--- src/rtl/core_mdu_pkg.sv ---
// Shared types and helpers for the iterative multiply/divide unit.
//   mdu_state_t : FSM state encoding (IDLE, MUL, DIV, FIX, DONE)
//   mdu_op_t    : 3-bit op encoding; bit 2 = divide class, bit 1 (divide) = remainder
//   abs_n       : magnitude of a 32- or 64-bit operand, zero-extended to 64 bits
//   sext_word   : sign-extend bit 31 across the upper 32 bits
package core_mdu_pkg;

  localparam int unsigned MDU_XLEN = 64;

  typedef enum logic [2:0] {
    MDU_IDLE = 3'd0,
    MDU_MUL  = 3'd1,
    MDU_DIV  = 3'd2,
    MDU_FIX  = 3'd3,
    MDU_DONE = 3'd4
  } mdu_state_t;

  typedef enum logic [2:0] {
    OP_MUL    = 3'd0,
    OP_MULH   = 3'd1,
    OP_MULHU  = 3'd2,
    OP_MULHSU = 3'd3,
    OP_DIV    = 3'd4,
    OP_DIVU   = 3'd5,
    OP_REM    = 3'd6,
    OP_REMU   = 3'd7
  } mdu_op_t;

  // Signed operands are replaced by their magnitude; unsigned (or word) operands
  // are simply truncated to N bits. -(-2^(N-1)) wraps to 2^(N-1), which is the
  // correct unsigned magnitude.
  function automatic logic [63:0] abs_n(input logic [63:0] x, input logic word,
                                        input logic sgn);
    logic [31:0] lo;
    logic [63:0] r;
    if (word) begin
      lo = (sgn && x[31]) ? -x[31:0] : x[31:0];
      r  = {32'b0, lo};
    end else begin
      r  = (sgn && x[63]) ? -x : x;
    end
    return r;
  endfunction

  function automatic logic [63:0] sext_word(input logic [63:0] x);
    return {{32{x[31]}}, x[31:0]};
  endfunction

endpackage

--- src/rtl/core_mdu_divstep.sv ---
// One restoring-division step.
//   rem_i/quot_i  : partial remainder and dividend/quotient shift register
//   divisor_i     : unsigned divisor magnitude
//   rem_o/quot_o  : updated remainder; quotient with the new bit shifted into the LSB
module core_mdu_divstep
  import core_mdu_pkg::*;
#(
  parameter int unsigned XLEN = MDU_XLEN
) (
  input  logic [XLEN-1:0] rem_i,
  input  logic [XLEN-1:0] quot_i,
  input  logic [XLEN-1:0] divisor_i,
  output logic [XLEN-1:0] rem_o,
  output logic [XLEN-1:0] quot_o
);

  logic [XLEN:0] shifted;
  logic [XLEN:0] diff;
  logic          ge;

  // shifted < 2*divisor always holds, so a non-negative diff fits in XLEN bits.
  always_comb begin
    shifted = {rem_i, quot_i[XLEN-1]};
    diff    = shifted - {1'b0, divisor_i};
    ge      = ~diff[XLEN];
    rem_o   = ge ? diff[XLEN-1:0] : shifted[XLEN-1:0];
    quot_o  = {quot_i[XLEN-2:0], ge};
  end

endmodule

--- src/rtl/core_pipe_exec_mdu_iter.sv ---
// Iterative RV64M multiply/divide unit for the execute stage.
// Ports:
//   g_clk, g_resetn          clock, synchronous active-low reset
//   flush                    abort any in-flight op and return to IDLE (rd held)
//   valid                    operands/op valid, held until accepted
//   pipe_advance             execute stage consumes rd this cycle
//   op_word                  32-bit word op; result sign-extended to XLEN
//   op_mul .. op_remu        one-hot op select
//   rs1, rs2                 source operands
//   ready                    rd holds a valid result
//   rd                       registered result
// Operands are converted to magnitudes at accept, iterated unsigned, and the
// sign is reapplied in the single FIX cycle.
module core_pipe_exec_mdu_iter
  import core_mdu_pkg::*;
#(
  parameter int unsigned XLEN       = MDU_XLEN,
  parameter int unsigned MUL_UNROLL = 1,
  parameter int unsigned DIV_UNROLL = 1
) (
  input  logic            g_clk,
  input  logic            g_resetn,
  input  logic            flush,
  input  logic            valid,
  input  logic            pipe_advance,
  input  logic            op_word,
  input  logic            op_mul,
  input  logic            op_mulh,
  input  logic            op_mulhu,
  input  logic            op_mulhsu,
  input  logic            op_div,
  input  logic            op_divu,
  input  logic            op_rem,
  input  logic            op_remu,
  input  logic [XLEN-1:0] rs1,
  input  logic [XLEN-1:0] rs2,
  output logic            ready,
  output logic [XLEN-1:0] rd
);

  localparam int unsigned CW = $clog2(XLEN + 1);
  localparam int unsigned PW = 2 * XLEN;
  localparam logic [CW-1:0] MUL_CNT_X = CW'(XLEN / MUL_UNROLL);
  localparam logic [CW-1:0] MUL_CNT_W = CW'(32 / MUL_UNROLL);
  localparam logic [CW-1:0] DIV_CNT_X = CW'(XLEN / DIV_UNROLL);
  localparam logic [CW-1:0] DIV_CNT_W = CW'(32 / DIV_UNROLL);

  mdu_state_t      state_q, state_d;
  mdu_op_t         op_q, op_d;
  logic            word_q, word_d;
  logic            neg_q, neg_d;
  logic [CW-1:0]   cnt_q, cnt_d;
  logic [PW-1:0]   acc_q, acc_d;
  logic [PW-1:0]   mcand_q, mcand_d;
  logic [XLEN-1:0] mplier_q, mplier_d;
  logic [XLEN-1:0] rem_q, rem_d;
  logic [XLEN-1:0] quot_q, quot_d;
  logic [XLEN-1:0] divisor_q, divisor_d;
  logic [XLEN-1:0] rd_q, rd_d;

  // ---------------------------------------------------------------- decode
  mdu_op_t         op_sel;
  logic            any_op;
  logic            s1, s2, rs1_sgn, rs2_sgn, neg_new;
  logic            div_zero, div_ovf;
  logic [XLEN-1:0] a1, a2, special_rd;

  always_comb begin
    op_sel = OP_MUL;
    if (op_mul)         op_sel = OP_MUL;
    else if (op_mulh)   op_sel = OP_MULH;
    else if (op_mulhu)  op_sel = OP_MULHU;
    else if (op_mulhsu) op_sel = OP_MULHSU;
    else if (op_div)    op_sel = OP_DIV;
    else if (op_divu)   op_sel = OP_DIVU;
    else if (op_rem)    op_sel = OP_REM;
    else if (op_remu)   op_sel = OP_REMU;
    any_op = op_mul | op_mulh | op_mulhu | op_mulhsu |
             op_div | op_divu | op_rem | op_remu;

    s1 = op_word ? rs1[31] : rs1[XLEN-1];
    s2 = op_word ? rs2[31] : rs2[XLEN-1];
    rs1_sgn = (op_sel == OP_MULH) || (op_sel == OP_MULHSU) ||
              (op_sel == OP_DIV)  || (op_sel == OP_REM);
    rs2_sgn = (op_sel == OP_MULH) || (op_sel == OP_DIV) || (op_sel == OP_REM);
    a1 = abs_n(rs1, op_word, rs1_sgn);
    a2 = abs_n(rs2, op_word, rs2_sgn);

    case (op_sel)
      OP_MULH, OP_DIV:   neg_new = s1 ^ s2;
      OP_MULHSU, OP_REM: neg_new = s1;
      default:           neg_new = 1'b0;
    endcase

    div_zero = op_word ? (rs2[31:0] == 32'd0) : (rs2 == '0);
    div_ovf  = ((op_sel == OP_DIV) || (op_sel == OP_REM)) &&
               (op_word ? ((rs1[31:0] == 32'h8000_0000) && (rs2[31:0] == 32'hFFFF_FFFF))
                        : ((rs1 == {1'b1, {(XLEN-1){1'b0}}}) && (rs2 == '1)));

    // Early-out results: divide-by-zero first, then signed overflow.
    if (div_zero)
      special_rd = op_sel[1] ? (op_word ? sext_word(rs1) : rs1) : '1;
    else
      special_rd = op_sel[1] ? '0 : (op_word ? sext_word(rs1) : rs1);
  end

  // ---------------------------------------------------------------- iterate
  logic [PW-1:0]   acc_n, mc_n;
  logic [XLEN-1:0] mp_n;

  always_comb begin
    acc_n = acc_q;
    mc_n  = mcand_q;
    mp_n  = mplier_q;
    for (int i = 0; i < MUL_UNROLL; i++) begin
      if (mp_n[0]) acc_n = acc_n + mc_n;
      mc_n = mc_n << 1;
      mp_n = mp_n >> 1;
    end
  end

  logic [XLEN-1:0] rem_c  [DIV_UNROLL+1];
  logic [XLEN-1:0] quot_c [DIV_UNROLL+1];

  assign rem_c[0]  = rem_q;
  assign quot_c[0] = quot_q;

  for (genvar g = 0; g < DIV_UNROLL; g++) begin : g_divstep
    core_mdu_divstep #(.XLEN(XLEN)) u_step (
      .rem_i     (rem_c[g]),
      .quot_i    (quot_c[g]),
      .divisor_i (divisor_q),
      .rem_o     (rem_c[g+1]),
      .quot_o    (quot_c[g+1])
    );
  end

  // ---------------------------------------------------------------- fix-up
  logic [PW-1:0]   prod;
  logic [XLEN-1:0] dsel, dres, fix_res;

  always_comb begin
    prod = neg_q ? -acc_q : acc_q;
    dsel = op_q[1] ? rem_q : quot_q;
    dres = neg_q ? -dsel : dsel;
    case (op_q)
      OP_MUL:
        fix_res = word_q ? sext_word(prod[XLEN-1:0]) : prod[XLEN-1:0];
      OP_MULH, OP_MULHU, OP_MULHSU:
        fix_res = word_q ? sext_word({32'b0, prod[63:32]}) : prod[PW-1:XLEN];
      default:
        fix_res = word_q ? sext_word(dres) : dres;
    endcase
  end

  // ---------------------------------------------------------------- FSM
  always_comb begin
    state_d   = state_q;
    op_d      = op_q;
    word_d    = word_q;
    neg_d     = neg_q;
    cnt_d     = cnt_q;
    acc_d     = acc_q;
    mcand_d   = mcand_q;
    mplier_d  = mplier_q;
    rem_d     = rem_q;
    quot_d    = quot_q;
    divisor_d = divisor_q;
    rd_d      = rd_q;

    case (state_q)
      MDU_IDLE: begin
        if (valid && any_op) begin
          op_d   = op_sel;
          word_d = op_word;
          neg_d  = neg_new;
          if (op_sel[2] && (div_zero || div_ovf)) begin
            rd_d    = special_rd;
            state_d = MDU_DONE;
          end else if (op_sel[2]) begin
            rem_d     = '0;
            // Word dividends sit in the top half so the step always shifts out bit XLEN-1.
            quot_d    = op_word ? {a1[31:0], 32'b0} : a1;
            divisor_d = a2;
            cnt_d     = op_word ? DIV_CNT_W : DIV_CNT_X;
            state_d   = MDU_DIV;
          end else begin
            acc_d    = '0;
            mcand_d  = {{XLEN{1'b0}}, a1};
            mplier_d = a2;
            cnt_d    = op_word ? MUL_CNT_W : MUL_CNT_X;
            state_d  = MDU_MUL;
          end
        end
      end
      MDU_MUL: begin
        acc_d    = acc_n;
        mcand_d  = mc_n;
        mplier_d = mp_n;
        cnt_d    = cnt_q - CW'(1);
        if (cnt_d == '0) state_d = MDU_FIX;
      end
      MDU_DIV: begin
        rem_d  = rem_c[DIV_UNROLL];
        quot_d = quot_c[DIV_UNROLL];
        cnt_d  = cnt_q - CW'(1);
        if (cnt_d == '0) state_d = MDU_FIX;
      end
      MDU_FIX: begin
        rd_d    = fix_res;
        state_d = MDU_DONE;
      end
      MDU_DONE: begin
        if (pipe_advance) state_d = MDU_IDLE;
      end
      default: state_d = MDU_IDLE;
    endcase

    // flush wins over everything, including a same-cycle accept; rd keeps its value.
    if (flush) begin
      state_d = MDU_IDLE;
      cnt_d   = '0;
      rd_d    = rd_q;
    end
  end

  always_ff @(posedge g_clk) begin
    if (!g_resetn) begin
      state_q   <= MDU_IDLE;
      op_q      <= OP_MUL;
      word_q    <= 1'b0;
      neg_q     <= 1'b0;
      cnt_q     <= '0;
      acc_q     <= '0;
      mcand_q   <= '0;
      mplier_q  <= '0;
      rem_q     <= '0;
      quot_q    <= '0;
      divisor_q <= '0;
      rd_q      <= '0;
    end else begin
      state_q   <= state_d;
      op_q      <= op_d;
      word_q    <= word_d;
      neg_q     <= neg_d;
      cnt_q     <= cnt_d;
      acc_q     <= acc_d;
      mcand_q   <= mcand_d;
      mplier_q  <= mplier_d;
      rem_q     <= rem_d;
      quot_q    <= quot_d;
      divisor_q <= divisor_d;
      rd_q      <= rd_d;
    end
  end

  assign ready = (state_q == MDU_DONE);
  assign rd    = rd_q;

endmodule

--- config.mk ---
export PLATFORM = asap7
export DESIGN_NAME = core_pipe_exec_mdu_iter
export DESIGN_NICKNAME = d
export VERILOG_FILES = /design/src/rtl/core_mdu_pkg.sv /design/src/rtl/core_mdu_divstep.sv /design/src/rtl/core_pipe_exec_mdu_iter.sv
export SDC_FILE = /design/constraint.sdc
export NUM_CORES = 2
export LEC_CHECK = 0
export BUFFER_PORTS_ARGS = -buffer_cell BUFx3_ASAP7_75t_R
export CAP_MARGIN = 25
export CORE_ASPECT_RATIO = 0.9
export CORE_MARGIN = 2
export CORE_UTILIZATION = 50
export CORNER = TC
export CTS_CLUSTER_SIZE = 30
export DETAILED_ROUTE_END_ITERATION = 6
export GPL_TIMING_DRIVEN = 1
export PLACE_DENSITY = 0.71
export SYNTH_ARGS = -nofsm -noshare
export SYNTH_HDL_FRONTEND = slang
export SYNTH_SLANG_ARGS = --single-unit
--- constraint.sdc ---
# times in ps, capacitances in fF
create_clock -name g_clk -period 615 [get_ports g_clk]
set_input_delay 61.5 -clock g_clk [delete_from_list [all_inputs] [get_ports g_clk]]
set_output_delay 61.5 -clock g_clk [all_outputs]
set_load 5 [all_outputs]
After elaboration in Yosys (flattened, before gate mapping)
Cells that the tools add are included.

operators by class
  $add $sub $neg = 9
  equal/unequal tests = 23
  reduce and logical (&&, ||, !) cells = 38
  multiplexer cells = 66
  bitwise gates (word level) = 12

operators with widths
  operator                                                               count
  64-bit two-way mux                                                     26
  128-bit two-way mux                                                    8
  64-bit case mux with 2 select lines                                    5
  128-bit case mux with 2 select lines                                   2
  64-bit negator                                                         3
  128-bit adder                                                          1
  64-bit equality test, second input constant                            2
  128-bit negator                                                        1
  65-bit by 64-bit subtractor with 65-bit output                         1
  32-bit equality test, second input constant                            2
  64-bit zero test                                                       1
  32-bit two-way mux                                                     2
  32-bit negator                                                         2
  3-bit two-way mux                                                      12
  32-bit zero test                                                       1
  7-bit two-way mux                                                      3
  4-bit AND reduction                                                    4
  3-bit by 2-bit equality test with 1-bit output, second input constant  5
  2-bit inequality test, second input constant                           7
  7-bit case mux with 2 select lines                                     1
  3-bit case mux with 4 select lines                                     1
  3-bit by 1-bit equality test with 1-bit output, second input constant  3
  3-bit equality test, second input constant                             3
  1-bit logical AND                                                      9
  other kinds (17)                                                       43

storage, ports and cells
  logic and storage cells = 160
  output and inout port bits = 65
  bits in registers = 591

Depth between registers and ports, before layout
  depth after elaboration = 20
  mapped depth = 17
  depth with buffers taken out = 14

Hierarchy
From an unflattened synthesis, not the netlist that was laid out.

unflattened totals
  cell total of the unflattened synthesis = 7953
  area total of the unflattened synthesis = 911.848 µm²

by module, submodules not included
  module                   cells each  sequential area each (µm²)  area an instance (µm²)  times used
  core_pipe_exec_mdu_iter  6931        172.336                     803.416                 1
  core_mdu_divstep         1022        0.000                       108.431                 1

Least setup slack after synthesis
No wires, ideal clock.

  path kind = input to register
  start = input port rs1[1]
  end = register quot_q[37]
  setup slack = 17.5 ps
  data required time = 597.8 ps
  stages = 17
  data arrival time = 580.4 ps
  buffers on the path = 6
  setup time = 17.2 ps
  path through = BUFx6f > OR5x1 > OR5x1 > BUFx3 > OR4x1 > BUFx3 > OR4x1 > OA31x2 > OA22x2 > BUFx3 > OR3x1 > NAND3x1 > AOI21x1 > BUFx3 > BUFx3 > OAI22x1 > AND2x2

on the way
  longest elaborated chain between the ends = 8
  elaborated cells between the ends (all ways) = 20
  classes of those cells = add/sub (2); eq/ne (3); mux (9); reduce/logical (6)

RTL lines
  element                                                                     line                                                            text
  start: declaration                                                          core_pipe_exec_mdu_iter.sv:35                                   input logic [XLEN-1:0] rs1,
  64-bit negator, or another cell as far along                                core_mdu_pkg.sv:40                                              r = (sgn && x[63]) ? -x : x;
  64-bit two-way mux, or another cell as far along                            core_mdu_pkg.sv:40
  64-bit two-way mux or 1-bit two-way mux (tied branches)                     core_mdu_pkg.sv:36, core_pipe_exec_mdu_iter.sv:97
  64-bit two-way mux or 1-bit logical AND (tied branches)                     core_pipe_exec_mdu_iter.sv:183, core_pipe_exec_mdu_iter.sv:96
  64-bit two-way mux or 1-bit logical OR (tied branches)                      core_pipe_exec_mdu_iter.sv:180, core_pipe_exec_mdu_iter.sv:177
  64-bit two-way mux or 1-bit logical AND (tied branches)                     core_pipe_exec_mdu_iter.sv:177                                  if (op_sel[2] && (div_zero || div_ovf)) begin
  64-bit two-way mux or 2-bit inequality test (tied branches)                 -
  64-bit case mux with 2 select lines or 4-bit AND reduction (tied branches)  -
  end signal: assignment                                                      core_pipe_exec_mdu_iter.sv:251                                  quot_q <= quot_d;
  end: declaration                                                            core_pipe_exec_mdu_iter.sv:57                                   logic [XLEN-1:0] quot_q, quot_d;

Several ways; a longest one is shown, not always the timed one. The select of a mux whose other input is x is not followed.
A chain may end at the register's enable or synchronous reset.

Worst setup path after layout
  start = register rem_q[0]
  end = register rem_q[59]

on the way
  longest elaborated chain between the ends = 3

RTL lines
  element                                         line                            text
  start: declaration                              core_pipe_exec_mdu_iter.sv:56   logic [XLEN-1:0] rem_q, rem_d;
  start signal: assignment                        core_pipe_exec_mdu_iter.sv:250  rem_q <= rem_d;
  65-bit by 64-bit subtractor with 65-bit output  core_mdu_divstep.sv:24          diff = shifted - {1'b0, divisor_i};
  64-bit two-way mux                              core_mdu_divstep.sv:26          rem_o = ge ? diff[XLEN-1:0] : shifted[XLEN-1:0];
  64-bit case mux with 2 select lines             core_pipe_exec_mdu_iter.sv:171  case (state_q)

Every way passes these cells.

==> impl_metrics.yaml <==
timing:
  finalSetupViolCount: 0
  finalSetupTns_ps: 0
  clock.fmax_mhz: 1680
  fin_crit_sh_pct: 97.0
  fin_crit_ps: 597
  hold_ws_ps: 20.9
  slew_violations: 0
  skew_ps: 13.0
  rsz0062_at_grt: "false"
  worst_slack_ps: 18.4
  tightest_slew_ps: 304
  relSlewSlack_pct: 4.88
  finalHoldViolations: 0
grt:
  overflow: 0
  grt_pass1_wl_um: 42100
  grt_pass1_vias: 63000
  grt_max_degree: 121
  grt_use_total_pct: 16.3
final_layout:
  final_common_cell: "AO21x1"
  final_util_pct: 51.8
  area_growth_pct: 2.77
  nets: 7589
  diodes: 0
  drive_above_1_share_pct: 42.5
  layout_common_cells: "AO21x1 (861), AND2x2 (606), DFFHQNx1 (588), OA21x2 (580), AND3x1 (420)"
drt:
  drt_iter0_drc: 2456
  drt-m2-wl_um: 10100
  wl_per_cell_um: 3.91
  dr_wl_m3_um: 12600
  via_per_inst: 9.87
  wl_m4_um: 6440
  drt.antenna.violating_nets: 0
  firstDrtPassIters: 7
  drc_errors: 0
  vias: 77400
  totalWireLength_um: 30600
hold_path:
  hp-class: "in2reg"
  holdPathStages: 4
  worstHoldStart: "rs2[58]"
  min_to: "divisor_q[58]"
floorplanning:
  core_mm2: 0.00176
  rows: 147
  fp.dieW_um: 48.4
  die_area_mm2: 0.00213
  die_h_um: 43.9
  boundaryPins: 207
  initial_utilization_pct: 50.4
yosys:
  avgSynthCellArea_um2: 0.116
  syn-cell-area_um2: 886
  yosysSeqAreaShare_pct: 19.4
  syn_nets: 7771
  synth-main-ff-cell: "DFFHQNx1"
  synth_cells: 7627
  ys_ff_latch: 591
  synthArstFlopShare_pct: 0
  synth_warnings: 1
  synth_cell_types: 42
pwr:
  switching_share_pct: 33.5
  power-per-cell-area_mw_per_mm2: 4300
  ir_drop_uv: 2560
  power_w: 0.00392
  internal_power_w: 0.00260
  switchingPower_w: 0.00131
  p_leak_nw: 963
  power_frac_seq_pct: 32.9
  p_clk_share_pct: 29.7
  power_frac_comb_pct: 37.4
clock_tree:
  cts_max_path_buffers: 3
  cts_root_buf: "BUFx16f"
  cts_htree_levels: 2
  clk_pin_slew_ps: 20
  cts_tree: "done"
  post_cts_resized: 0
  clk_latency_ps: 97
  cts_made_buffers: 37
  cts_sinks: 591
run_status:
  status: "finished, final reports clean"
place:
  portBuffers: 206
  gp_congestion: 0.704
  hpwl_um: 24800
  post-place-ws_ps: 22.6
job:
  max_cap_violations: 0
setup_path:
  crit_type: "reg2reg"
  reg2reg_depth: 13
  critPathLaunch: "rem_q[0]"
  endpoint_kind: "register"
  cp.required_ps: 702
  path_max_fanout: 38
  cp.arrival_ps: 683
  reg2reg_from: "rem_q[0]"
  startpoint_type: "register"
  worstReg2RegEnd: "rem_q[59]"
  rrSetupSlack_ps: 18
## per-stage QoR
| stage | instance area (um2) | instances |
|---|---|---|
| 6_report | 911 | 7840 |
| 5_1_grt | 911 | 7840 |
| 4_1_cts | 911 | 7840 |
| 3_5_place_dp | 889 | 7773 |
| 3_3_place_gp | 889 | 7773 |
| 2_1_floorplan | 886 | 7627 |
## state kept, by name, summed over array words and instances, names as in the netlist
signal	flops
state_q	3
op_q	3
rd	64
word_q	1
cnt_q	7
rem_q	64
mplier_q	64
mcand_q	128
divisor_q	64
neg_q	1
acc_q	128
quot_q	64
## how the worst max path moves through the flow
stage | endpoint | slack (ps) | depth (start not counted)
finish | rem_q[59] | 18 | 13
global route | rem_q[59] | 2 | 15
CTS | rem_q[59] | 28 | 13
detailed placement | rd[46] | 23 | 13
global placement | rd[54] | 28 | 13
floorplan | quot_q[37] | 17 | 17
## synth_stat cells, types with 9 or more instances
library cell | instances | area [um2]
BUFx3 | 15 | 1.31
BUFx2 | 603 | 44.0
OAI22x1 | 23 | 3.35
NAND2x1 | 385 | 33.7
OAI21x1 | 159 | 18.5
OR5x1 | 24 | 2.80
AOI21x1 | 99 | 11.5
OA31x2 | 12 | 2.62
OR2x2 | 213 | 18.6
AO31x2 | 11 | 2.57
NOR2x1 | 339 | 29.7
NOR3x1 | 13 | 2.08
AO222x2 | 11 | 1.92
XOR2x2 | 337 | 54.0
AO221x1 | 101 | 14.7
AO22x1 | 13 | 1.71
DFFHQNx1 | 591 | 172
OR3x1 | 282 | 24.7
AO21x1 | 863 | 75.5
OA211x2 | 361 | 42.1
AND4x1 | 231 | 23.6
MAJx2 | 157 | 20.6
INVx1 | 369 | 16.1
AOI211x1 | 71 | 12.4
XNOR2x2 | 373 | 59.8
OR4x1 | 67 | 6.84
AND3x1 | 420 | 36.7
NAND3x1 | 41 | 6.58
AO32x1 | 129 | 15.0
AND5x1 | 58 | 6.77
AOI22x1 | 16 | 2.33
OA22x2 | 25 | 3.65
AOI221x1 | 9 | 1.84
AND2x2 | 606 | 53.0
OA21x2 | 580 | 59.2
## power groups by stage
stage | sequential (W) | clock, W | combinational (W)
after floorplan | 0.00128 | 0 | 0.00123
after global placement | 0.00132 | 0 | 0.00142
after detailed placement | 0.00132 | 0 | 0.00143
after CTS | 0.00129 | 0.00116 | 0.00143
after global routing | 0.00129 | 0.00119 | 0.00150
final | 0.00129 | 0.00116 | 0.00147
## per-layer routing
metal  GRT usage (%)  up-vias  part of all wire (%)
M1                 -    26900                     -
M2              37.6    41700                    33
M3              28.0     7898                    41
M4              10.6      792                    21
M5              4.23       81                   4.3
M6             0.520        0                  0.50
M7                 0        -                     0
## area by class of cell
class                      count  area (um2)
clock inverter                14        2.81
timing repair buffer         401        38.1
multi-input combinational   6045         652
sequential                   591         172
clock buffer                  52        18.5
inverter                     369        16.2
fill                        9021         847
tap                          368        10.7
## kinds of logic after synthesis
logic type               count (synthesis)  synth area share, %
AO/OA/AOI/OAI                         2496                 30.7
AND/OR/NAND/NOR                       2680                 27.7
flip-flops                             591                 19.4
XOR/XNOR                               710                 12.8
adder cells (fa/ha/maj)                159                 2.37
buffers and inverters                  991                 7.00
## worst max-delay path: stages, from the launching register on
cell,delay (ps)
DFFHQNx1,75
FAx1,62
MAJx2,39
AO21x1,24
AO21x1,30
AO221x1,46
AO22x1,41
AOI221x1,40
OA21x2,39
XOR2x2,39
BUFx6f,36
AND3x1,39
XNOR2x2,35
AO32x1,29
## timing repair
| item | 4_1_cts | 5_1_grt |
|---|---|---|
| setup buffers | 0 | 0 |
| hold endpoints to repair | 1 | 0 |
| hold buffers | 1 | 0 |
Power figures use the tool's default switching activity.
